===== src/rtl/muldiv_pkg.sv =====
// Shared encodings for the iterative multiply/divide unit: RV32M funct3 codes,
// FSM states and the fixed results returned by the divide special cases.
package muldiv_pkg;

    localparam int unsigned MAX_WIDTH = 64;

    typedef enum logic [2:0] {
        OP_MUL    = 3'b000,
        OP_MULH   = 3'b001,
        OP_MULHSU = 3'b010,
        OP_MULHU  = 3'b011,
        OP_DIV    = 3'b100,
        OP_DIVU   = 3'b101,
        OP_REM    = 3'b110,
        OP_REMU   = 3'b111
    } op_e;

    typedef enum logic [1:0] {
        ST_IDLE = 2'b00,
        ST_CALC = 2'b01,
        ST_DONE = 2'b10
    } state_e;

    // Quotient for b == 0 and remainder for the signed overflow case; sliced to WIDTH
    localparam logic [MAX_WIDTH-1:0] DIV_BY_ZERO_Q = '1;
    localparam logic [MAX_WIDTH-1:0] OVERFLOW_REM  = '0;

endpackage


===== src/rtl/muldiv_if.sv =====
// Request/response bundle between the issue stage and the multiply/divide unit.
interface muldiv_if #(
    parameter int unsigned WIDTH = 32
);
    logic             in_valid;
    logic             in_ready;
    logic [2:0]       op;
    logic [WIDTH-1:0] a;
    logic [WIDTH-1:0] b;
    logic             flush;
    logic             out_valid;
    logic             out_ready;
    logic [WIDTH-1:0] result;
    logic             busy;

    modport master (
        output in_valid, op, a, b, flush, out_ready,
        input  in_ready, out_valid, result, busy
    );

    modport slave (
        input  in_valid, op, a, b, flush, out_ready,
        output in_ready, out_valid, result, busy
    );
endinterface


===== src/rtl/muldiv_div_step.sv =====
// One restoring shift-subtract division step on unsigned magnitudes.
module muldiv_div_step #(
    parameter int unsigned WIDTH = 32
) (
    input  logic [WIDTH-1:0] rem,
    input  logic [WIDTH-1:0] quo,
    input  logic [WIDTH-1:0] divisor,
    output logic [WIDTH-1:0] rem_next_c,
    output logic [WIDTH-1:0] quo_next_c
);
    logic [WIDTH:0] shifted;
    logic [WIDTH:0] diff;

    assign shifted = {rem, quo[WIDTH-1]};
    assign diff    = shifted - {1'b0, divisor};

    // rem < divisor keeps a non-negative diff below 2^WIDTH, so the top bit is the borrow
    always_comb begin
        rem_next_c = shifted[WIDTH-1:0];
        quo_next_c = {quo[WIDTH-2:0], 1'b0};
        if (!diff[WIDTH]) begin
            rem_next_c = diff[WIDTH-1:0];
            quo_next_c = {quo[WIDTH-2:0], 1'b1};
        end
    end
endmodule


===== src/rtl/muldiv_unit.sv =====
// RV32M multiply/divide unit: iterative shift-add multiply and restoring divide.
// Build option MULDIV_FAST_MUL_EN replaces the iterative multiply with a single-cycle one.
module muldiv_unit
    import muldiv_pkg::*;
#(
    parameter int unsigned WIDTH = 32,
    parameter int unsigned CNT_W = $clog2(WIDTH) + 1
) (
    input  logic     clk,
    input  logic     reset,
    muldiv_if.slave  bus
);
    localparam int unsigned      PW       = 2 * WIDTH;
    localparam logic [WIDTH-1:0] MIN_NEG  = {1'b1, {(WIDTH-1){1'b0}}};
    localparam logic [CNT_W-1:0] LAST_CNT = CNT_W'(WIDTH - 1);

    state_e           state_q, state_d;
    op_e              op_in, op_q;
    logic [CNT_W-1:0] cnt_q;
    logic [WIDTH-1:0] acc_hi_q, acc_lo_q, opb_q, res_q;
    logic             neg_q, neg_r;

    logic             sign_a_in, sign_b_in, div_in, rem_in, div_zero, div_ovf, accept;
    logic [WIDTH-1:0] a_mag, b_mag;
    logic             skip_c;
    logic [WIDTH-1:0] skip_res;
    logic [WIDTH-1:0] div_rem, div_quo, hi_d, lo_d, fin_res;
    logic [WIDTH:0]   mul_sum;

    // Sign the full product, then pick the half the op asks for
    function automatic logic [WIDTH-1:0] mul_pick(op_e op, logic neg, logic [PW-1:0] p);
        logic [PW-1:0] p_s;
        p_s = neg ? PW'(-p) : p;
        return (op == OP_MUL) ? p_s[WIDTH-1:0] : p_s[PW-1:WIDTH];
    endfunction

    // Request decode: magnitudes and sign flags taken at accept
    assign op_in     = op_e'(bus.op);
    assign sign_a_in = bus.a[WIDTH-1] && (op_in inside {OP_MULH, OP_MULHSU, OP_DIV, OP_REM});
    assign sign_b_in = bus.b[WIDTH-1] && (op_in inside {OP_MULH, OP_DIV, OP_REM});
    assign a_mag     = sign_a_in ? WIDTH'(-bus.a) : bus.a;
    assign b_mag     = sign_b_in ? WIDTH'(-bus.b) : bus.b;
    assign div_in    = op_in[2];
    assign rem_in    = op_in[2] & op_in[1];
    assign div_zero  = div_in && (bus.b == '0);
    assign div_ovf   = div_in && !op_in[0] && (bus.a == MIN_NEG) && (bus.b == '1);
    assign accept    = bus.in_valid && (state_q == ST_IDLE) && !bus.flush;

    // Operations resolved without iterating
    always_comb begin
        skip_c   = 1'b0;
        skip_res = '0;
        if (div_zero) begin
            skip_c   = 1'b1;
            skip_res = rem_in ? bus.a : DIV_BY_ZERO_Q[WIDTH-1:0];
        end else if (div_ovf) begin
            skip_c   = 1'b1;
            skip_res = rem_in ? OVERFLOW_REM[WIDTH-1:0] : bus.a;
        end
`ifdef MULDIV_FAST_MUL_EN
        else if (!div_in) begin
            skip_c   = 1'b1;
            skip_res = mul_pick(op_in, sign_a_in ^ sign_b_in, PW'(a_mag) * PW'(b_mag));
        end
`endif
    end

    muldiv_div_step #(.WIDTH(WIDTH)) u_div_step (
        .rem        (acc_hi_q),
        .quo        (acc_lo_q),
        .divisor    (opb_q),
        .rem_next_c (div_rem),
        .quo_next_c (div_quo)
    );

    assign mul_sum = (WIDTH+1)'(acc_hi_q) + (WIDTH+1)'(acc_lo_q[0] ? opb_q : '0);

    // Next accumulator pair and the signed result produced from it
    always_comb begin
        hi_d    = {mul_sum[WIDTH:1]};
        lo_d    = {mul_sum[0], acc_lo_q[WIDTH-1:1]};
        fin_res = '0;
        if (op_q[2]) begin
            hi_d    = div_rem;
            lo_d    = div_quo;
            fin_res = op_q[1] ? (neg_r ? WIDTH'(-hi_d) : hi_d)
                              : (neg_q ? WIDTH'(-lo_d) : lo_d);
        end else begin
            fin_res = mul_pick(op_q, neg_q, {hi_d, lo_d});
        end
    end

    always_ff @(posedge clk) begin
        if (reset) state_q <= ST_IDLE;
        else       state_q <= state_d;
    end

    always_comb begin
        state_d = state_q;
        case (state_q)
            ST_IDLE: if (accept) state_d = skip_c ? ST_DONE : ST_CALC;
            ST_CALC: if (cnt_q == LAST_CNT) state_d = ST_DONE;
            ST_DONE: if (bus.out_ready) state_d = ST_IDLE;
            default: state_d = ST_IDLE;
        endcase
        if (bus.flush) state_d = ST_IDLE;
    end

    // Datapath registers; res_q is non-zero only while in DONE
    always_ff @(posedge clk) begin
        if (reset || bus.flush) begin
            op_q     <= OP_MUL;
            cnt_q    <= '0;
            acc_hi_q <= '0;
            acc_lo_q <= '0;
            opb_q    <= '0;
            neg_q    <= 1'b0;
            neg_r    <= 1'b0;
            res_q    <= '0;
        end else begin
            case (state_q)
                ST_IDLE: if (accept) begin
                    op_q     <= op_in;
                    cnt_q    <= '0;
                    neg_q    <= sign_a_in ^ sign_b_in;
                    neg_r    <= sign_a_in;
                    acc_hi_q <= '0;
                    acc_lo_q <= div_in ? a_mag : b_mag;
                    opb_q    <= div_in ? b_mag : a_mag;
                    if (skip_c) res_q <= skip_res;
                end
                ST_CALC: begin
                    cnt_q    <= cnt_q + CNT_W'(1);
                    acc_hi_q <= hi_d;
                    acc_lo_q <= lo_d;
                    if (cnt_q == LAST_CNT) res_q <= fin_res;
                end
                ST_DONE: if (bus.out_ready) res_q <= '0;
                default: res_q <= '0;
            endcase
        end
    end

    assign bus.in_ready  = (state_q == ST_IDLE);
    assign bus.out_valid = (state_q == ST_DONE);
    assign bus.busy      = (state_q != ST_IDLE);
    assign bus.result    = res_q;
endmodule


===== src/flat_wrapper.sv =====
// flat-port wrapper written by rule: the top's interface ports become plain ports
module muldiv_unit_flat import muldiv_pkg::*;
#(
    parameter int unsigned WIDTH = 32,
    parameter int unsigned CNT_W = $clog2(WIDTH) + 1
)
  (clk, reset, bus_in_valid, bus_op, bus_a, bus_b, bus_flush, bus_out_ready, bus_in_ready, bus_out_valid, bus_result, bus_busy);
  muldiv_if #(.WIDTH(WIDTH)) bus_i ();
  input  logic clk;
  input  logic reset;
  input wire logic [$bits(bus_i.in_valid)-1:0] bus_in_valid;
  input wire logic [$bits(bus_i.op)-1:0] bus_op;
  input wire logic [$bits(bus_i.a)-1:0] bus_a;
  input wire logic [$bits(bus_i.b)-1:0] bus_b;
  input wire logic [$bits(bus_i.flush)-1:0] bus_flush;
  input wire logic [$bits(bus_i.out_ready)-1:0] bus_out_ready;
  output wire logic [$bits(bus_i.in_ready)-1:0] bus_in_ready;
  output wire logic [$bits(bus_i.out_valid)-1:0] bus_out_valid;
  output wire logic [$bits(bus_i.result)-1:0] bus_result;
  output wire logic [$bits(bus_i.busy)-1:0] bus_busy;
  assign bus_i.in_valid = bus_in_valid;
  assign bus_i.op = bus_op;
  assign bus_i.a = bus_a;
  assign bus_i.b = bus_b;
  assign bus_i.flush = bus_flush;
  assign bus_i.out_ready = bus_out_ready;
  assign bus_in_ready = bus_i.in_ready;
  assign bus_out_valid = bus_i.out_valid;
  assign bus_result = bus_i.result;
  assign bus_busy = bus_i.busy;
  muldiv_unit #(.WIDTH(WIDTH), .CNT_W(CNT_W)) u_core (.clk(clk), .reset(reset), .bus(bus_i));
endmodule

===== config.mk =====
export PLATFORM = ihp-sg13g2
export DESIGN_NAME = muldiv_unit_flat
export DESIGN_NICKNAME = d
export VERILOG_FILES = /design/src/rtl/muldiv_pkg.sv /design/src/rtl/muldiv_if.sv /design/src/rtl/muldiv_div_step.sv /design/src/rtl/muldiv_unit.sv /design/src/flat_wrapper.sv
export SDC_FILE = /design/constraint.sdc
export NUM_CORES = 1
export LEC_CHECK = 0
export ABC_CLOCK_PERIOD_IN_PS = 9700
export BUFFER_PORTS_ARGS = -buffer_cell sg13g2_buf_2
export CORE_UTILIZATION = 47
export DETAILED_ROUTE_END_ITERATION = 10
export HOLD_SLACK_MARGIN = 0.08
export PLACE_DENSITY = 0.66
export SYNTH_ARGS = -nofsm -noshare
export SYNTH_HDL_FRONTEND = slang
export SYNTH_SLANG_ARGS = --single-unit

===== constraint.sdc =====
create_clock -name clk -period 9.7 [get_ports clk]
set_input_delay 1.94 -clock clk [delete_from_list [all_inputs] [get_ports clk]]
set_output_delay 1.94 -clock clk [all_outputs]
set_load 0.01 [all_outputs]

===== ihp-sg13g2_excerpts/config.mk =====
# Excerpt of ihp-sg13g2/config.mk
# The design's config.mk overrides what is set with ?=.
export DONT_USE_CELLS += \
sg13g2_lgcp_1 \
sg13g2_sighold \
sg13g2_slgcp_1 \
sg13g2_dfrbp_2
export IO_PLACER_V ?= Metal2
export IO_PLACER_H ?= Metal3
export CORE_MARGIN ?= 17.5
export PLACE_DENSITY ?= 0.65
export MIN_ROUTING_LAYER    ?= Metal2
export MAX_ROUTING_LAYER    ?= Metal5

===== ihp-sg13g2_excerpts/tech.lef =====
# Excerpt of ihp-sg13g2/lef/sg13g2_tech.lef
LAYER Metal2
  TYPE ROUTING ;
  DIRECTION VERTICAL ;
  PITCH 0.48 ;
  WIDTH 0.20 ;
END Metal2
LAYER Metal3
  TYPE ROUTING ;
  DIRECTION HORIZONTAL ;
  PITCH 0.42 ;
  WIDTH 0.20 ;
END Metal3
LAYER Metal4
  TYPE ROUTING ;
  DIRECTION VERTICAL ;
  PITCH 0.48 ;
  WIDTH 0.20 ;
END Metal4
LAYER Metal5
  TYPE ROUTING ;
  DIRECTION HORIZONTAL ;
  PITCH 0.42 ;
  WIDTH 0.20 ;
END Metal5
# Excerpt of ihp-sg13g2/lef/sg13g2_stdcell.lef
SITE CoreSite
  CLASS CORE ;
  SIZE 0.48 BY 3.78 ;
END CoreSite

===== ihp-sg13g2_excerpts/setRC.tcl =====
# Excerpt of ihp-sg13g2/setRC.tcl
# Resistance in kohm and capacitance in pF, per um of wire. Final timing uses extracted values instead.
set_layer_rc -layer Metal2 -resistance 2.53519E-03 -capacitance 1.69121E-04
set_layer_rc -layer Metal3 -resistance 1.54329E-03 -capacitance 1.82832E-04
set_layer_rc -layer Metal4 -resistance 6.31424E-04 -capacitance 1.66454E-04
set_layer_rc -layer Metal5 -resistance 6.84051E-04 -capacitance 8.57431E-05
set_wire_rc -signal -resistance 2.07259E-03 -capacitance 1.73072E-04
set_wire_rc -clock -resistance 2.48603E-03 -capacitance 1.44812E-04

===== ihp-sg13g2_excerpts/cells.lib =====
/* An excerpt, not the whole library; the values are those that the flow read. Cells: for some kinds
   of gate, the type with the most total area after synthesis. Some cells of the worst setup path
   after layout are included. Delay tables are given for some arcs of that path. The other tables
   are samples, cut to their first index points. Everything else is left out. */
/* ihp-sg13g2/lib/sg13g2_stdcell_typ_1p20V_25C.lib */
library (sg13g2_stdcell_typ_1p20V_25C) {
  delay_model : table_lookup;
  capacitive_load_unit (1,pf);
  leakage_power_unit : "1pW";
  time_unit : "1ns";
  voltage_unit : "1V";
  nom_temperature : 25;
  nom_voltage : 1.2;
  operating_conditions (sg13g2_stdcell_typ_1p20V_25C) {
    process : 1;
    temperature : 25;
    voltage : 1.2;
  }
  lu_table_template (TIMING_DELAY_7x7ds1) {
    variable_1 : input_net_transition;
    variable_2 : total_output_net_capacitance;
  }
  power_lut_template (passive_POWER_7x1ds1) {
    variable_1 : input_transition_time;
  }
  cell (sg13g2_a21oi_1) {
    area : 9.072;
    cell_leakage_power : 114.477;
    pin (Y) {
      direction : "output";
      function : "!((A1*A2)+B1)";
      max_capacitance : 0.3;
    }
    pin (A1) {
      direction : "input";
      capacitance : 0.00301392;
    }
    pin (A2) {
      direction : "input";
      capacitance : 0.00304949;
    }
    pin (B1) {
      direction : "input";
      capacitance : 0.00287829;
    }
  }
  cell (sg13g2_and4_1) {
    area : 14.5152;
    pin (X) {
      direction : "output";
      function : "(A*B*C*D)";
      max_capacitance : 0.3;
      timing () {
        related_pin : "C";
        timing_sense : positive_unate;
        timing_type : combinational;
        cell_rise (TIMING_DELAY_7x7ds1) {
          index_1 ("0.0186, 0.0966, 0.174, 0.3294, 0.6408, 1.263, 2.5074");
          index_2 ("0.001, 0.0234, 0.039, 0.0648, 0.108, 0.18, 0.3");
          values ( \
            "0.135677, 0.218892, 0.264012, 0.336482, 0.456441, 0.65585, 0.988265", \
            "0.163985, 0.247489, 0.292928, 0.36531, 0.48539, 0.684994, 1.01794", \
            "0.185561, 0.270213, 0.315775, 0.388469, 0.508559, 0.708161, 1.04128", \
            "0.219531, 0.307341, 0.353256, 0.42628, 0.546785, 0.74646, 1.07889", \
            "0.270197, 0.363509, 0.410133, 0.483019, 0.603446, 0.803371, 1.13614", \
            "0.337828, 0.445484, 0.495133, 0.56716, 0.688023, 0.887675, 1.21953", \
            "0.431613, 0.562597, 0.6174, 0.694354, 0.817206, 1.01706, 1.35046" \
          );
        }
      }
    }
    pin (A) {
      direction : "input";
      capacitance : 0.00236977;
    }
    pin (B) {
      direction : "input";
      capacitance : 0.00249579;
    }
    pin (C) {
      direction : "input";
      capacitance : 0.00249119;
    }
    pin (D) {
      direction : "input";
      capacitance : 0.00249915;
    }
  }
  cell (sg13g2_dfrbpq_1) {
    area : 48.9888;
    cell_leakage_power : 510.516;
    pin (Q) {
      direction : "output";
      function : "IQ";
      max_capacitance : 0.3;
    }
    pin (CLK) {
      direction : "input";
      capacitance : 0.00276968;
      internal_power () {
        rise_power (passive_POWER_7x1ds1) {
          index_1 ("0.0186, 0.0966");
          values ( \
            "0.0110468, 0.0106605" \
          );
        }
      }
    }
    pin (D) {
      direction : "input";
      capacitance : 0.00141962;
    }
    pin (RESET_B) {
      direction : "input";
      capacitance : 0.00508666;
    }
    ff (IQ,IQN) {
      clear : "RESET_B'";
      clocked_on : "CLK";
      next_state : "D";
    }
  }
  cell (sg13g2_nand2_1) {
    area : 7.2576;
    cell_leakage_power : 81.2456;
    pin (Y) {
      direction : "output";
      function : "!(A*B)";
      max_capacitance : 0.3;
    }
    pin (A) {
      direction : "input";
      capacitance : 0.00288593;
    }
    pin (B) {
      direction : "input";
      capacitance : 0.00297812;
    }
  }
  cell (sg13g2_nor2_1) {
    area : 7.2576;
    cell_leakage_power : 82.9235;
    pin (Y) {
      direction : "output";
      function : "!(A+B)";
      max_capacitance : 0.3;
    }
    pin (A) {
      direction : "input";
      capacitance : 0.00304068;
    }
    pin (B) {
      direction : "input";
      capacitance : 0.00291906;
    }
  }
  cell (sg13g2_nor2b_1) {
    area : 9.072;
    pin (Y) {
      direction : "output";
      function : "!(A+!B_N)";
      max_capacitance : 0.3;
      timing () {
        related_pin : "B_N";
        timing_sense : positive_unate;
        timing_type : combinational;
        cell_rise (TIMING_DELAY_7x7ds1) {
          index_1 ("0.0186, 0.0966, 0.174, 0.3294, 0.6408, 1.263, 2.5074");
          index_2 ("0.001, 0.0234, 0.039, 0.0648, 0.108, 0.18, 0.3");
          values ( \
            "0.0718906, 0.203199, 0.292994, 0.441362, 0.689935, 1.10338, 1.79305", \
            "0.105429, 0.236985, 0.327056, 0.475574, 0.724119, 1.13847, 1.82787", \
            "0.126989, 0.258726, 0.348764, 0.49739, 0.746092, 1.15988, 1.85035", \
            "0.15766, 0.290193, 0.380441, 0.529099, 0.777586, 1.19165, 1.88131", \
            "0.199678, 0.335331, 0.425212, 0.574097, 0.822785, 1.23694, 1.92687", \
            "0.257633, 0.399417, 0.489182, 0.638048, 0.887326, 1.3009, 1.99071", \
            "0.33249, 0.488753, 0.578974, 0.728364, 0.977157, 1.39116, 2.08124" \
          );
        }
      }
    }
    pin (A) {
      direction : "input";
      capacitance : 0.00292348;
    }
    pin (B_N) {
      direction : "input";
      capacitance : 0.00226593;
    }
  }
  cell (sg13g2_o21ai_1) {
    area : 9.072;
    cell_leakage_power : 126.64;
    pin (Y) {
      direction : "output";
      function : "!((A1+A2)*B1)";
      max_capacitance : 0.3;
    }
    pin (A1) {
      direction : "input";
      capacitance : 0.00337155;
    }
    pin (A2) {
      direction : "input";
      capacitance : 0.0033406;
    }
    pin (B1) {
      direction : "input";
      capacitance : 0.00320963;
    }
  }
}

=== The excerpt's cells in the synthesized netlist ===
{| class="wikitable"
|+ Cells by type
! cell type !! count !! area (sq um)
|-
| dfrbpq_1 || 141 || 6907.4
|-
| o21ai_1 || 336 || 3048.2
|-
| a21oi_1 || 318 || 2884.9
|-
| nor2_1 || 339 || 2460.3
|-
| nand2_1 || 330 || 2395.0
|-
| nor2b_1 || 68 || 616.9
|-
| and4_1 || 17 || 246.8
|-
| other types (30) || 1566 || 16885.4
|-
| total || 3115 || 35444.9
|}

=== Slew, load and delay along the final worst setup path ===
Loads are pin plus wire capacitance. Wire resistance can move a delay away from a plain table lookup.

* Path type: input-to-reg
* Input arrival: 1.9400 ns

{| class="wikitable"
|+ Arcs
! cell type !! pins !! transitions !! input wire delay (ns) !! slew at the input (ns) !! fanout !! output load (pF) !! cell delay (ns)
|-
| buf_2 || A -> X || fall -> fall || 0.0000 || 0.0001 || 4 || 0.0236 || 0.0823
|-
| or4_1 || A -> X || fall -> fall || 0.0005 || 0.0475 || 3 || 0.0113 || 0.2360
|-
| nor4_1 || C -> Y || fall -> rise || 0.0001 || 0.0674 || 3 || 0.0165 || 0.2981
|-
| nand3b_1 || B -> Y || rise -> fall || 0.0003 || 0.3230 || 3 || 0.0136 || 0.2265
|-
| nor4_2 || D -> Y || fall -> rise || 0.0001 || 0.1697 || 4 || 0.0180 || 0.2104
|-
| and3_1 || B -> X || rise -> rise || 0.0002 || 0.2150 || 3 || 0.0130 || 0.2038
|-
| and4_1 || C -> X || rise -> rise || 0.0001 || 0.0717 || 6 || 0.0238 || 0.2395
|-
| nand3b_1 || B -> Y || rise -> fall || 0.0003 || 0.1149 || 4 || 0.0143 || 0.1728
|-
| nor4_1 || D -> Y || fall -> rise || 0.0001 || 0.1454 || 2 || 0.0066 || 0.1767
|-
| nor2b_1 || B_N -> Y || rise -> rise || 0.0001 || 0.1784 || 2 || 0.0150 || 0.2098
|-
| nand2_1 || B -> Y || rise -> fall || 0.0003 || 0.1414 || 3 || 0.0114 || 0.1213
|-
| and3_1 || B -> X || fall -> fall || 0.0001 || 0.0999 || 4 || 0.0145 || 0.1390
|-
| nor2b_1 || A -> Y || fall -> rise || 0.0001 || 0.0558 || 5 || 0.0216 || 0.1734
|-
| buf_1 || A -> X || rise -> rise || 0.0001 || 0.1932 || 7 || 0.0385 || 0.2161
|-
| buf_1 || A -> X || rise -> rise || 0.0017 || 0.1628 || 7 || 0.0287 || 0.1822
|-
| buf_1 || A -> X || rise -> rise || 0.0004 || 0.1233 || 8 || 0.0340 || 0.1859
|-
| buf_1 || A -> X || rise -> rise || 0.0006 || 0.1442 || 8 || 0.0363 || 0.1982
|-
| o21ai_1 || A2 -> Y || rise -> fall || 0.0002 || 0.1536 || 1 || 0.0031 || 0.0828
|-
| a21oi_1 || B1 -> Y || fall -> rise || 0.0000 || 0.0531 || 1 || 0.0038 || 0.0736
|}

* Data arrival time: 5.3738 ns
* Data required time: 9.9613 ns
* Path slack: 4.5876 ns

==> impl_metrics.yaml <==
sta:
  setup_viol: 0
  clock_skew_ns: 0.00957
  grt_setup_unrepaired: "no"
  finalSetupTns_ns: 0
  period_share: 0.527
  fin_ws_ns: 4.59
  relSlewSlack: 0.719
  max_freq_ghz: 0.196
  tightest_slew_ns: 0.706
  period_needed_ns: 5.11
  hold_violations: 0
  slew_violations: 0
  drv_fanout: 1
cells_and_area:
  drive_gt1_frac: 0.0535
  fin_nets: 3349
  multi_input_area_mm2: 0.0244
  regArea_mm2: 0.00691
  syn_to_final_growth_pct: 5.70
  layout.cells.non_filler: 3288
  n_fill_cell: 4666
  diodes: 0
  final_area_mm2: 0.0375
global_route:
  antenna_found_initial: 0
  grt_pass1_wl_um: 147000
  grt_usage: 0.129
  grt_max_degree: 17
  grt.overflow.total: 0
  grt_pass1_vias: 21500
logic_synthesis:
  yosys.area.top_type: "dfrbpq_1"
  yosys-top-cells-area: "dfrbpq_1, o21ai_1, a21oi_1"
  synth_cell_type_count: 37
  synth_ff_type: "dfrbpq_1"
  ys_warn_count: 1
  syn_inst: 3115
  netlist_area_mm2: 0.0354
  seq_area_frac_synth: 0.195
  synth_seq_cells: 141
  synth_common_cells: "nor2_1, o21ai_1, nand2_1"
  yosysMostFrequentCell: "nor2_1"
  syn_avg_cell_area_um2: 11.4
  yosysTopAreaCellShare: 0.195
power:
  p_comb_frac: 0.230
  switching_share: 0.272
  finalPower_mw: 2.01
  p_switching_mw: 0.546
  pwr_density_cell_mw_per_mm2: 53.5
  pwr-share-clk: 0.365
  leakage_nw: 2440
  intPower_mw: 1.46
  vdd_ir_drop_max_uv: 3210
  pwr-share-seq: 0.405
worst_setup_path:
  required_ns: 9.96
  worst_ep_arrival_time_ns: 5.37
  path_class: "input port to register"
  path_max_fanout: 8
  critPathLaunchType: "input port"
  endpoint_kind: "register"
clocking:
  cts-hold-fix-buffers: 0
  clk_pin_slew_ns: 0.02
  cts.sinks: 141
  htree_levels: 5
  tritoncts: "done"
  clk_latency_ns: 0.39
  cts_buffers: 49
  cts_buffer_depth: 3
  ctsRootBufferMaster: "buf_8"
  cts_setup_buffers: 0
  ctsResizeCount: 0
placed_design:
  pre_cts_ws_ns: 4.28
  dpl.hpwl_um: 79500
  place_area_mm2: 0.0359
  dp_cells: 3226
  io_buffers: 106
  gp_congestion: 0.585
die:
  die_y_um: 310
  io_pins: 107
  n_tap_cell: 0
  design.die.area_mm2: 0.0959
  initial_core_util: 0.475
  die_w_um: 310
  rows: 72
  core_mm2: 0.0746
routing:
  antenna_left: 0
  first_iter_violations: 1593
  viasPerCell: 6.73
  wl_per_cell_um: 29.2
  via_count: 22100
  detail_route.wirelength_um: 96100
  detail_route.first_pass.iterations: 5
  drc: 0
run:
  drv_cap: 0
outcome:
  status: "finished with violations"
  violations: "max-fanout violations"
worst_hold_path:
  min-delay-path-class: "register to register"
-- cell usage in the layout, fill, tap and decap left out, types with 8 or more instances in the layout --
cell type | synthesis | layout
nand2_1 | 330 | 330
or3_1 | 18 | 18
nor2b_1 | 68 | 68
nand4_1 | 42 | 42
or2_1 | 49 | 49
nand2b_1 | 86 | 86
tiehi | 1 | 141
a221oi_1 | 62 | 62
and4_1 | 17 | 17
o21ai_1 | 336 | 336
xnor2_1 | 152 | 152
inv_1 | 89 | 102
a21o_1 | 50 | 50
dfrbpq_1 | 141 | 141
buf_2 | 68 | 106
nand3b_1 | 18 | 18
or4_1 | 19 | 19
nor4_2 | 8 | 8
nand3_1 | 84 | 84
a21oi_1 | 318 | 318
and3_1 | 30 | 30
buf_1 | 305 | 287
mux2_1 | 56 | 56
xor2_1 | 89 | 89
nor3_1 | 86 | 86
nor4_1 | 37 | 37
buf_8 | 8 | 33
and2_1 | 73 | 73
buf_16 | 0 | 16
nor2_1 | 339 | 339
a22oi_1 | 79 | 79
-- power by group through the flow --
| stage | registers (mW) | logic [mW] | clock network (mW) |
|---|---|---|---|
| 2_1_floorplan | 0.808 | 0.355 | 0 |
| 3_3_place_gp | 0.818 | 0.443 | 0 |
| 3_5_place_dp | 0.818 | 0.448 | 0 |
| 4_1_cts | 0.812 | 0.451 | 0.734 |
| 5_1_grt | 0.813 | 0.505 | 0.766 |
| 6_report | 0.812 | 0.461 | 0.732 |
-- state kept, by name (all words and copies together) (netlist names) --
register           cells
u_core.acc_hi_q       32
u_core.acc_lo_q       32
u_core.bus.result     32
u_core.opb_q          32
u_core.cnt_q           6
u_core.op_q            3
u_core.state_q         2
u_core.neg_q           1
u_core.neg_r           1
-- per-layer routing --
metal	wire, um	vias up	GRT usage
Metal5	145	-	0
Metal4	6800	25	0.00726
Metal3	46400	1014	0.221
Metal2	42800	10200	0.294
Metal1	-	10800	-
-- layout make-up --
cell class	instances	share of cell area
tie cells	141	0.0273
repair buffers	393	0.0813
flip-flops and latches	141	0.184
inverters	89	0.0129
clock buffers	49	0.0401
clock inverters	13	0.00189
multi-input cells	2462	0.652
-- path summary, 6_finish.rpt --
kind         cells past startpoint                            endpoint  slack (ns)                             start
max                             19  u_core.bus.result[10]$_SDFFE_PP0P_        4.59                          bus_b[1]
min                              2        u_core.cnt_q[4]$_SDFFE_PP0P_        0.30      u_core.cnt_q[4]$_SDFFE_PP0P_
max reg2reg                     16  u_core.bus.result[30]$_SDFFE_PP0P_        4.97  u_core.acc_lo_q[31]$_SDFFE_PP0P_
min reg2reg                      2        u_core.cnt_q[4]$_SDFFE_PP0P_        0.30      u_core.cnt_q[4]$_SDFFE_PP0P_
-- cell families (layout without fill, tap and decap cells) --
logic type / Yosys count / after routing / synth area share
compound gates: 848 / 848 / 0.236
other cells: 1 / 141 / 0.000205
flops: 141 / 141 / 0.195
simple gates: 1314 / 1314 / 0.323
mux: 59 / 59 / 0.0319
buf+inv: 511 / 544 / 0.116
xor+xnor: 241 / 241 / 0.0987
-- worst max-delay path: stages --
cell and delay (ns):
buf_2 0.08, or4_1 0.24, nor4_1 0.30, nand3b_1 0.23, nor4_2 0.21, and3_1 0.20
and4_1 0.24, nand3b_1 0.17, nor4_1 0.18, nor2b_1 0.21, nand2_1 0.12, and3_1 0.14
nor2b_1 0.17, buf_1 0.22, buf_1 0.18, buf_1 0.19, buf_1 0.20, o21ai_1 0.08
a21oi_1 0.07
-- stage by stage --
step | utilization | hold WS [ns]
floorplan | - | 0.277
global route | 0.502 | 0.319
detailed placement | 0.481 | 0.298
global placement | 0.481 | 0.295
finish | 0.502 | 0.301
CTS | 0.502 | 0.305
Note: power is estimated with default switching activity, not from simulation.
